[src/rtl/mips_pkg.sv]
// mips_pkg: shared arbiter state/owner types and the word-address slice position
package mips_pkg;
  typedef enum logic [1:0] {IDLE = 2'd0, BUSY = 2'd1, RESP = 2'd2} arb_state_t;
  typedef enum logic {OWN_CPU = 1'b0, OWN_DBG = 1'b1} arb_owner_t;
  localparam int WORD_LSB = 2;
endpackage

[src/rtl/dmem_arb_lat_timer.sv]
// dmem_arb_lat_timer: counts 1..MEM_LAT-1 through BUSY and flags the last busy cycle
module dmem_arb_lat_timer #(
  parameter int MEM_LAT = 1
) (
  input  logic clk,
  input  logic reset,
  input  logic load_i,
  input  logic busy_i,
  output logic done_o
);
  localparam int CW = $clog2(MEM_LAT) + 1;
  logic [CW-1:0] cnt_q, cnt_d;
  assign cnt_d = load_i ? CW'(1) : busy_i ? cnt_q + 1'b1 : '0;
  assign done_o = busy_i && cnt_q == CW'(MEM_LAT - 1);
  // latency counter, parked at zero outside a read
  always_ff @(posedge clk or posedge reset)
    if (reset) cnt_q <= '0;
    else cnt_q <= cnt_d;
endmodule

[src/rtl/dmem_arbiter.sv]
// dmem_arbiter: shares dmem between MEM stage and debug port; DMEM_ARB_PERF_EN adds stall/grant counters
module dmem_arbiter
  import mips_pkg::*;
#(
  parameter int ADDR_W     = 6,
  parameter int MEM_LAT    = 1,
  parameter int STARVE_MAX = 4
) (
  input  logic              clk,
  input  logic              reset,
  input  logic              cpu_req_i,
  input  logic              cpu_we_i,
  input  logic [31:0]       cpu_addr_i,
  input  logic [31:0]       cpu_wdata_i,
  output logic [31:0]       cpu_rdata_o,
  output logic              cpu_stall_o,
  input  logic              dbg_valid_i,
  output logic              dbg_ready_o,
  input  logic              dbg_we_i,
  input  logic [31:0]       dbg_addr_i,
  input  logic [31:0]       dbg_wdata_i,
  output logic              dbg_rvalid_o,
  output logic [31:0]       dbg_rdata_o,
`ifdef DMEM_ARB_PERF_EN
  output logic [31:0]       stall_cycles_o,
  output logic [31:0]       dbg_grants_o,
`endif
  output logic              mem_en_o,
  output logic              mem_we_o,
  output logic [ADDR_W-1:0] mem_addr_o,
  output logic [31:0]       mem_wdata_o,
  input  logic [31:0]       mem_rdata_i
);
  localparam int SW = $clog2(STARVE_MAX + 1);
  arb_state_t state_q, state_d;
  arb_owner_t owner_q, owner_d;
  logic [SW-1:0] starve_q, starve_d;
  logic live, idle, starved, dbg_win, cpu_win, grant, g_we, rd_grant, lat_done;
  logic resp_cpu, resp_dbg;
  logic [ADDR_W-1:0] g_addr;
  logic [31:0] g_wdata;
  logic unused_addr_bits;

  assign unused_addr_bits = ^{cpu_addr_i[31:ADDR_W+WORD_LSB], cpu_addr_i[WORD_LSB-1:0],
                              dbg_addr_i[31:ADDR_W+WORD_LSB], dbg_addr_i[WORD_LSB-1:0]};

  assign live     = !reset;
  assign idle     = state_q == IDLE;
  assign starved  = starve_q == SW'(STARVE_MAX);
  assign dbg_win  = idle && dbg_valid_i && (!cpu_req_i || starved);
  assign cpu_win  = idle && cpu_req_i && !dbg_win;
  assign grant    = dbg_win || cpu_win;
  assign g_we     = dbg_win ? dbg_we_i : cpu_we_i;
  assign g_addr   = dbg_win ? dbg_addr_i[WORD_LSB +: ADDR_W] : cpu_addr_i[WORD_LSB +: ADDR_W];
  assign g_wdata  = dbg_win ? dbg_wdata_i : cpu_wdata_i;
  assign rd_grant = grant && !g_we;

  dmem_arb_lat_timer #(.MEM_LAT(MEM_LAT)) u_timer (
    .clk    (clk),
    .reset  (reset),
    .load_i (rd_grant),
    .busy_i (state_q == BUSY),
    .done_o (lat_done)
  );

  // next state: reads go through BUSY (unless single-cycle latency) to RESP; writes stay IDLE
  always_comb begin
    state_d  = idle ? (rd_grant ? (MEM_LAT == 1 ? RESP : BUSY) : IDLE)
             : state_q == BUSY ? (lat_done ? RESP : BUSY) : IDLE;
    owner_d  = rd_grant ? (dbg_win ? OWN_DBG : OWN_CPU) : owner_q;
    starve_d = dbg_win ? '0 : (dbg_valid_i && !starved) ? starve_q + 1'b1 : starve_q;
  end

  // FSM, read owner and debug starvation registers
  always_ff @(posedge clk or posedge reset)
    if (reset) begin
      state_q  <= IDLE;
      owner_q  <= OWN_CPU;
      starve_q <= '0;
    end else begin
      state_q  <= state_d;
      owner_q  <= owner_d;
      starve_q <= starve_d;
    end

  assign resp_cpu     = live && state_q == RESP && owner_q == OWN_CPU;
  assign resp_dbg     = live && state_q == RESP && owner_q == OWN_DBG;
  assign mem_en_o     = live && grant;
  assign mem_we_o     = live && grant && g_we;
  assign mem_addr_o   = (live && grant) ? g_addr : '0;
  assign mem_wdata_o  = (live && grant) ? g_wdata : '0;
  assign dbg_ready_o  = live && dbg_win;
  assign dbg_rvalid_o = resp_dbg;
  assign dbg_rdata_o  = resp_dbg ? mem_rdata_i : '0;
  assign cpu_rdata_o  = resp_cpu ? mem_rdata_i : '0;
  assign cpu_stall_o  = live && cpu_req_i &&
                        (dbg_win || state_q == BUSY || resp_dbg || (cpu_win && !cpu_we_i));

`ifdef DMEM_ARB_PERF_EN
  logic [31:0] stall_q, grants_q;
  // saturating counters of stall cycles and debug grants
  always_ff @(posedge clk or posedge reset)
    if (reset) begin
      stall_q  <= '0;
      grants_q <= '0;
    end else begin
      stall_q  <= stall_q + 32'(cpu_stall_o && !(&stall_q));
      grants_q <= grants_q + 32'(dbg_ready_o && !(&grants_q));
    end
  assign stall_cycles_o = stall_q;
  assign dbg_grants_o   = grants_q;
`endif
endmodule
[config.mk]
export PLATFORM = asap7
export DESIGN_NAME = dmem_arbiter
export DESIGN_NICKNAME = d
export VERILOG_FILES = /design/src/rtl/mips_pkg.sv /design/src/rtl/dmem_arb_lat_timer.sv /design/src/rtl/dmem_arbiter.sv
export SDC_FILE = /design/constraint.sdc
export NUM_CORES = 1
export LEC_CHECK = 0
export ABC_AREA = 1
export BUFFER_PORTS_ARGS = -buffer_cell BUFx4_ASAP7_75t_R
export CAP_MARGIN = 20
export CORE_MARGIN = 1.2
export CORE_UTILIZATION = 37
export CORNER = WC
export DETAILED_ROUTE_END_ITERATION = 6
export PLACE_DENSITY = 0.95
export REMOVE_ABC_BUFFERS = 1
export SKIP_LAST_GASP = 1
export SLEW_MARGIN = 10
export SYNTH_ARGS = -nofsm -noshare
export SYNTH_HDL_FRONTEND = slang
export SYNTH_SLANG_ARGS = --single-unit
export TNS_END_PERCENT = 5
[constraint.sdc]
# times in ps, capacitances in fF
create_clock -name clk -period 930 [get_ports clk]
set_input_delay 46.5 -clock clk [delete_from_list [all_inputs] [get_ports clk]]
set_output_delay 46.5 -clock clk [all_outputs]
set_load 3 [all_outputs]
==> flow_summary.ini, run 1 <==
[status]
status = completed

[setup_path]
cp_top_family = buffers and inverters
path_depth = 8
crit_path_max_fanout = 63
crit_arrival_ps = 625
endpoint_kind = primary output
slowest_stage = DFFASRHQNx1
slowest_delay_ps = 119
worstSetupPathType = flip-flop to primary output
start_kind = flip-flop
worstPathCellList = NAND2x1 -> OAI21x1 -> NAND2x2 -> INVx4 -> BUFx2 -> OAI21x1 -> AOI21x1 -> BUFx4
worstRegToRegCells = 6
crit_top_cell = OAI21x1
path_buf_inv = 3
required_ps = 884

[detailed_routing]
m2Wirelength_um = 336
wl_per_cell_um = 1.84
detail-route-antenna-nets = 0
drt-total-wl_um = 970
drt_iter0_markers = 55
route.vias.total = 2920
avgViaCountPerCell = 5.55
drcViolationCount = 0
first_pass_iters = 3
wl_m4_um = 229
wl_m3_um = 355

[finish]
fillers = 342
final_area_um2 = 47.7
seq_area_um2 = 2.27
n_antenna_cell = 0
syn_to_final_growth_pct = 87.3
final_cell_count_no_fill = 526
final_util_pct = 71.8
final_common_cell = BUFx4
nNetsFinal = 634
multi_input_area_um2 = 18.1
final_cell_mix = BUFx4 (220), AND2x2 (65), INVx1 (47), OAI21x1 (42), AOI21x1 (41)
drive_above_1_share_pct = 65.2

[sta]
timing.fmax_mhz = 1490
final.setup_skew_ps = 3.30
worstMarginPinSlew_ps = 245
finalSetupViolations = 0
hold_viol = 0
rsz0062_at_grt = false
min_period_ps = 672
slew_violations = 0
tns_ps = 0
timing.final.ws_setup_ps = 258
relSlewSlack_pct = 23.5
fin_crit_sh_pct = 72.2

[floorplan]
die_y_um = 10.7
core_um2 = 66.5
ios = 273
die_area_um2 = 115
start_util_pct = 38.4
rows = 30
die_x_um = 10.7

[worst_hold_path]
hp-class = input pin to asynchronous set/reset pin

[place]
portBuffers = 220
pre_cts_slack_ps = 324
hpwl_um = 889
place_congestion = 0.559
placedCellCount = 523
placed_area_um2 = 47.5

[logic_synthesis]
synthesis.area_um2 = 25.5
synth-seq-cells = 6
synth_cell_types = 26
yosys_warnings = 1
yosysSeqAreaShare_pct = 8.92
postSynthCellCount = 252
syn_area_per_cell_um2 = 0.101

[pwr]
ir_drop_v = 0.000490
p_seq_share_pct = 18.6
p_leak_nw = 909
power_switching_mw = 0.0235
swShare_pct = 41.5
cellPowerDensity_mw_per_mm2 = 1180
p_int_mw = 0.0322
clockPowerShare_pct = 8.1
p_comb_share_pct = 73.2

[clocking]
tritoncts = built
cts_buffer_depth = 2
postCtsSetupBuffers = 0
clk_latency_ps = 53
clkTransAtPathRegs_ps = 20
clkSinkCount = 6
numCtsBuffers = 3
htreeDepth = 1
cts-root-buf = BUFx2
cts_hold_buf = 0
ctsResizeCount = 0

[global_route]
grt_start_max_net_pins = 64
gr-total-overflow = 0
grtUsageTotal_pct = 10.1
grt_pass1_vias = 2997
grt_pass1_wl_um = 1480

[flow_run]
drv_cap = 0
[registers in the layout, indices dropped and copies added, names as in the netlist]
signal,count
owner_q,1
starve_q,3
state_q,2
[area by class of cell]
| cell class | count | share of cell area, % |
|---|---|---|
| tie cells | 7 | 0.641 |
| repair buffers | 224 | 47.7 |
| multi-input cells | 175 | 38.0 |
| flip-flops and latches | 6 | 4.76 |
| well taps | 60 | 3.66 |
| clock buffers | 3 | 0.458 |
| inverters | 51 | 4.85 |
[per-layer routing]
metal	global-route usage, %	share of wire [%]	up-vias
M1	-	-	1204
M4	9.54	24	45
M2	20.1	35	1393
M6	0	0	0
M3	17.2	37	278
M7	0	0	-
M5	3.24	5.1	0
[stage by stage]
step / hold WS, ps / power, mW
global placement: 78.9 / 0.0515
CTS: 22.6 / 0.0569
detailed placement: 80.0 / 0.0523
floorplan: 30.2 / 0.0325
finish: 22.3 / 0.0565
global route: 21.3 / 0.0591
[cell usage after synthesis (all sizes together)]
master	number	area (µm²)
AND2	65	5.69
INV	51	2.30
OAI21	42	4.90
AOI21	41	4.78
BUF	18	2.71
NAND2	7	0.729
NOR2	7	0.729
DFFASRHQN	6	2.27
AND3	4	0.365
AO21	3	0.277
OA21	2	0.204
AND4	1	0.102
NAND3	1	0.160
OR3	1	0.0875
OR4	1	0.102
TIEHI	1	0.0437
TIELO	1	0.0437
[kinds of logic (layout without fill, tap and decap cells)]
logic type / after synthesis / count (layout) / share of synthesized area, %
other: 2 / 7 / 0.343
and+or+nand+nor: 87 / 87 / 31.2
DFF: 6 / 6 / 8.92
buffers and inverters: 69 / 278 / 19.7
AOI/OAI and AO/OA: 88 / 88 / 39.9
[power groups by stage]
stage          clock network [mW]  logic [mW]  registers [mW]
6_report                  0.00460      0.0414          0.0105
5_1_grt                   0.00495      0.0434          0.0107
4_1_cts                   0.00465      0.0417          0.0106
3_5_place_dp                    0      0.0416          0.0107
3_3_place_gp                    0      0.0410          0.0105
2_1_floorplan                   0      0.0222          0.0103
[worst paths after layout]
kind / startpoint / to / slack (ps)
max in group asynchronous: reset / starve_q[2] / 885
min in group clk: dbg_we_i / owner_q / 61
worst min register to register: owner_q / owner_q / 90
worst max register to register: starve_q[0] / starve_q[1] / 504
worst max-delay path: starve_q[0] / mem_wdata_o[22] / 258
worst min-delay path: reset / state_q[1] / 22
Note: power is estimated with default switching activity, not from simulation.
==> run 2, diff against run 1 <==
- CORE_UTILIZATION: 37 -> 31
- PLACE_DENSITY: 0.95 -> 0.89
- clock period: 930 -> 590 ps (I/O delays scaled with it)
==> run 2 against run 1 <==
Against the previous run:
- critical path depth stayed put
- largest power group unchanged
- critical path type unchanged
- combinational power is 58% higher
- register-to-register slack lost 350 ps
==> flow_summary.ini, run 2 (synthesized netlist as in run 1, its figures left out) <==
[status]
status = completed

[setup_path]
reg2reg_slack_ps = 156
required_ps = 561
slowest_stage = DFFASRHQNx1
worstRegToRegCells = 7
crit_arrival_ps = 502
worstReg2RegEnd = starve_q[1]
slowest_delay_ps = 119
crit_path_max_fanout = 26
crit_top_cell = NAND2x2
worstPathCellList = NAND2x2 -> NOR2x2 -> NAND2x2 -> INVx4 -> BUFx2 -> OAI21x1 -> AOI21x1 -> BUFx4
endpoint_kind = primary output
r2r_start = state_q[1]
worstSetupPathType = flip-flop to primary output
start_kind = flip-flop

[sta]
min_period_ps = 532
worstMarginPinSlew_ps = 151
timing.fmax_mhz = 1880
slew_violations = 0
hold_viol = 0
tns_ps = 0
fin_crit_sh_pct = 90.1
finalSetupViolations = 0
rsz0062_at_grt = false
timing.final.ws_setup_ps = 58.1
relSlewSlack_pct = 52.8
final.setup_skew_ps = 2.28

[detailed_routing]
drt_iter0_markers = 34
detail-route-antenna-nets = 0
drt-total-wl_um = 915
m2Wirelength_um = 333
wl_m3_um = 327
route.vias.total = 2896
wl_m4_um = 206
wl_per_cell_um = 1.71
first_pass_iters = 3
drcViolationCount = 0
avgViaCountPerCell = 5.40

[floorplan]
die_y_um = 11.5
die_area_um2 = 132
start_util_pct = 31.7
core_um2 = 80.4
rows = 33
ios = 273
die_x_um = 11.5

[clocking]
numCtsBuffers = 3
tritoncts = built
postCtsSetupBuffers = 0
ctsResizeCount = 0
cts_buffer_depth = 2
clkSinkCount = 6
cts-root-buf = BUFx2
cts_hold_buf = 0
htreeDepth = 1
clkTransAtPathRegs_ps = 17
clk_latency_ps = 52

[pwr]
ir_drop_v = 0.000812
cellPowerDensity_mw_per_mm2 = 1840
p_leak_nw = 928

[global_route]
grt_pass1_vias = 3033
gr-total-overflow = 0
grtUsageTotal_pct = 8.54
grt_pass1_wl_um = 1490
grt_start_max_net_pins = 34

[place]
hpwl_um = 861
pre_cts_slack_ps = 119
place_congestion = 0.529
placedCellCount = 533
placed_area_um2 = 48.2
portBuffers = 220

[flow_run]
drv_cap = 0

[finish]
syn_to_final_growth_pct = 90.0
final_common_cell = BUFx4
final_cell_count_no_fill = 536
final_util_pct = 60.3
final_area_um2 = 48.4
largest_reg_flops = 3
fillers = 384
max_flop_register = starve_q
seq_area_um2 = 2.27
multi_input_area_um2 = 18.1
largest_registers = starve_q (3), state_q (2), owner_q (1)
drive_above_1_share_pct = 65.5
nNetsFinal = 638
final_cell_mix = BUFx4 (220), AND2x2 (65), INVx1 (47), OAI21x1 (42), AOI21x1 (41)
n_antenna_cell = 0

[worst_hold_path]
hp-class = input pin to asynchronous set/reset pin
==> run 2: changes by cell type in the layout (fill, tap and decap cells not counted), sizes merged <==
cell  previous run  this run
BUF            227       231
==> run 2: critical path, delay by kind of cell, from the launching register on <==
kind / cells / cell delay (ps)
flip-flops: 1 / 119
AND/OR/NAND/NOR: 3 / 113
buffers and inverters: 3 / 163
AO/OA/AOI/OAI: 2 / 44
==> run 2: metal layers <==
metal | up-vias | share of wire, % | track usage (%)
M1 | 1212 | - | -
M2 | 1376 | 36 | 17.3
M3 | 262 | 36 | 13.9
M4 | 46 | 23 | 8.65
M5 | 0 | 5.2 | 2.72
M6 | 0 | 0 | 0
M7 | - | 0 | 0
==> run 2: worst max path at each step <==
stage / startpoint / end / slack, ps / cells past startpoint
after global placement: state_q[1] / mem_wdata_o[14] / 127 / 7
after detailed placement: state_q[1] / mem_wdata_o[20] / 119 / 8
after global routing: state_q[1] / mem_wdata_o[20] / 37 / 8
after CTS: state_q[1] / mem_wdata_o[20] / 59 / 8
after floorplan: state_q[1] / mem_addr_o[0] / 99 / 5
final: state_q[1] / mem_wdata_o[10] / 58 / 8
==> run 2: power by group <==
part           internal [mW]  switching [mW]
sequential            0.0129         0.00360
clock                0.00400         0.00302
combinational         0.0343          0.0303
total                 0.0512          0.0369
==> run 2: metrics by stage <==
stage | power [mW] | hold WS [ps]
final | 0.0891 | 7.46
after global routing | 0.0931 | 5.87
after CTS | 0.0896 | 6.60
after detailed placement | 0.0825 | 62.3
after global placement | 0.0815 | 61.8
after floorplan | 0.0511 | 13.2
==> run 2: layout make-up <==
class / instances / area share [%]
Clock buffer: 3 / 0.451
Sequential cell: 6 / 4.69
Timing Repair Buffer: 228 / 48.1
Multi-Input combinational cell: 175 / 37.4
Tie cell: 7 / 0.632
Tap cell: 66 / 3.97
Inverter: 51 / 4.78
==> run 3, diff against run 2 <==
--- a/config.mk
+++ b/config.mk
@@ -13,4 +13,5 @@
 export CORNER = WC
 export DETAILED_ROUTE_END_ITERATION = 6
+export MAX_ROUTING_LAYER = M5
 export PLACE_DENSITY = 0.89
 export REMOVE_ABC_BUFFERS = 1
==> constraint.sdc (replaced) <==
# times in ps, capacitances in fF
create_clock -name clk -period 590 [get_ports clk]
set_input_delay 29.5 -clock clk [delete_from_list [all_inputs] [get_ports clk]]
set_output_delay 29.5 -clock clk [all_outputs]
set_load 0.5 [all_outputs]
==> run 3 against run 2 <==
Against the previous run:
- worst setup slack got worse by 4.1 ps
- clock power barely moved
- total power fell by 7.1%
- cell area hardly changed
- via count barely moved
- final cell count is 0.19% higher
- count of clock-buffer cells in the layout stayed put
- first-iteration DRC count down 8.8%
- critical path type unchanged
- largest cell class unchanged
==> flow_summary.ini, run 3 (synthesized netlist as in run 1, its figures left out) <==
[global_route]
grt_pass1_vias = 3078
m3_usage_pct = 14.1
gr-total-overflow = 0
grtUsageTotal_pct = 11.2
grt_start_max_net_pins = 35
grt_pass1_wl_um = 1490
use_m4_pct = 7.99
top_usage_layer = M2
m2_usage_pct = 18.2

[floorplan]
ios = 273
start_util_pct = 31.7
die_y_um = 11.5
die_area_um2 = 132
core_um2 = 80.4
die_x_um = 11.5
rows = 33

[place]
portBuffers = 220
hpwl_um = 866
placed_area_um2 = 48.2
place_congestion = 0.619

[finish]
final_common_cell = BUFx4
final_cell_mix = BUFx4 (220), AND2x2 (65), INVx1 (47), OAI21x1 (42), AOI21x1 (41)
largest_reg_flops = 3
multi_input_area_um2 = 18.1
max_flop_register = starve_q
nNetsFinal = 639
fillers = 393
seq_area_um2 = 2.27
drive_above_1_share_pct = 65.6
largest_registers = starve_q (3), state_q (2), owner_q (1)
final_area_um2 = 48.4
syn_to_final_growth_pct = 89.9
n_antenna_cell = 0

[pwr]
ir_drop_v = 0.000794
p_leak_nw = 926
cellPowerDensity_mw_per_mm2 = 1710

[sta]
slew_violations = 0
min_period_ps = 536
rsz0062_at_grt = false
tns_ps = 0
worstMarginPinSlew_ps = 153
relSlewSlack_pct = 52.1
finalSetupViolations = 0
hold_viol = 0
timing.fmax_mhz = 1870
final.setup_skew_ps = 2.35
whs_ps = 7.47
fin_crit_sh_pct = 90.8

[setup_path]
worstSetupPathType = flip-flop to primary output
slowest_delay_ps = 116
cp_top_family = buffers and inverters
worstPathCellList = NAND2x1 -> OAI21x1 -> NAND2x2 -> INVx4 -> BUFx3 -> OAI21x1 -> AOI21x1 -> BUFx4
setup.worst_path.start = starve_q[0]
crit_top_cell = OAI21x1
r2r_start = state_q[1]
start_kind = flip-flop
crit_path_max_fanout = 34
required_ps = 561
path_buf_inv = 3
endpoint_kind = primary output
crit_arrival_ps = 506
slowest_stage = DFFASRHQNx1

[detailed_routing]
wl_per_cell_um = 1.72
first_pass_iters = 2
drcViolationCount = 0
drt-total-wl_um = 926
detail-route-antenna-nets = 0
drt_iter0_markers = 31
route.vias.total = 2898
avgViaCountPerCell = 5.40

[clocking]
clkTransAtPathRegs_ps = 18
htreeDepth = 1
numCtsBuffers = 3
cts_buffer_depth = 2
clkSinkCount = 6
postCtsSetupBuffers = 0
clk_latency_ps = 52
cts-root-buf = BUFx2
cts_hold_buf = 0
ctsResizeCount = 0
tritoncts = built

[status]
status = completed

[flow_run]
drv_cap = 0

[worst_hold_path]
hp-class = input pin to asynchronous set/reset pin
run 3: worst paths after layout:
path,endpoint,slack (ps),cells after the start
min reg2reg,owner_q,88,1
max reg2reg,starve_q[1],146,7
min,state_q[1],7,2
max,mem_wdata_o[10],54,8
min in group clk,owner_q,47,4
max in group asynchronous,starve_q[0],562,2
run 3: metrics by stage:
stage | setup slack (ps) | total power [mW] | util (%) | instances
after detailed placement | 116 | 0.0763 | 60.0 | 534
final | 54.1 | 0.0828 | 60.3 | 537
after CTS | 55.2 | 0.0834 | 60.3 | 537
after global placement | 119 | 0.0754 | 60.0 | 534
after floorplan | 125 | 0.0451 | - | 239
after global routing | 33.0 | 0.0869 | 60.3 | 537
run 3: layer usage:
layer  wire length [µm]  share of wire, %
M5                   44               4.8
M2                  339                37
M7                    0                 0
M3                  336                36
M6                    0                 0
M4                  206                22
run 3: where the power goes:
part | internal (mW) | switching, mW
registers | 0.0129 | 0.00353
clock network | 0.00400 | 0.00304
logic | 0.0341 | 0.0242
run 3: area by class of cell:
cell class	count	share of cell area, %
timing repair buffer	229	48.0
multi-input combinational	175	37.4
inverter	51	4.79
sequential	6	4.70
tap	66	3.97
tie	7	0.632
clock buffer	3	0.452
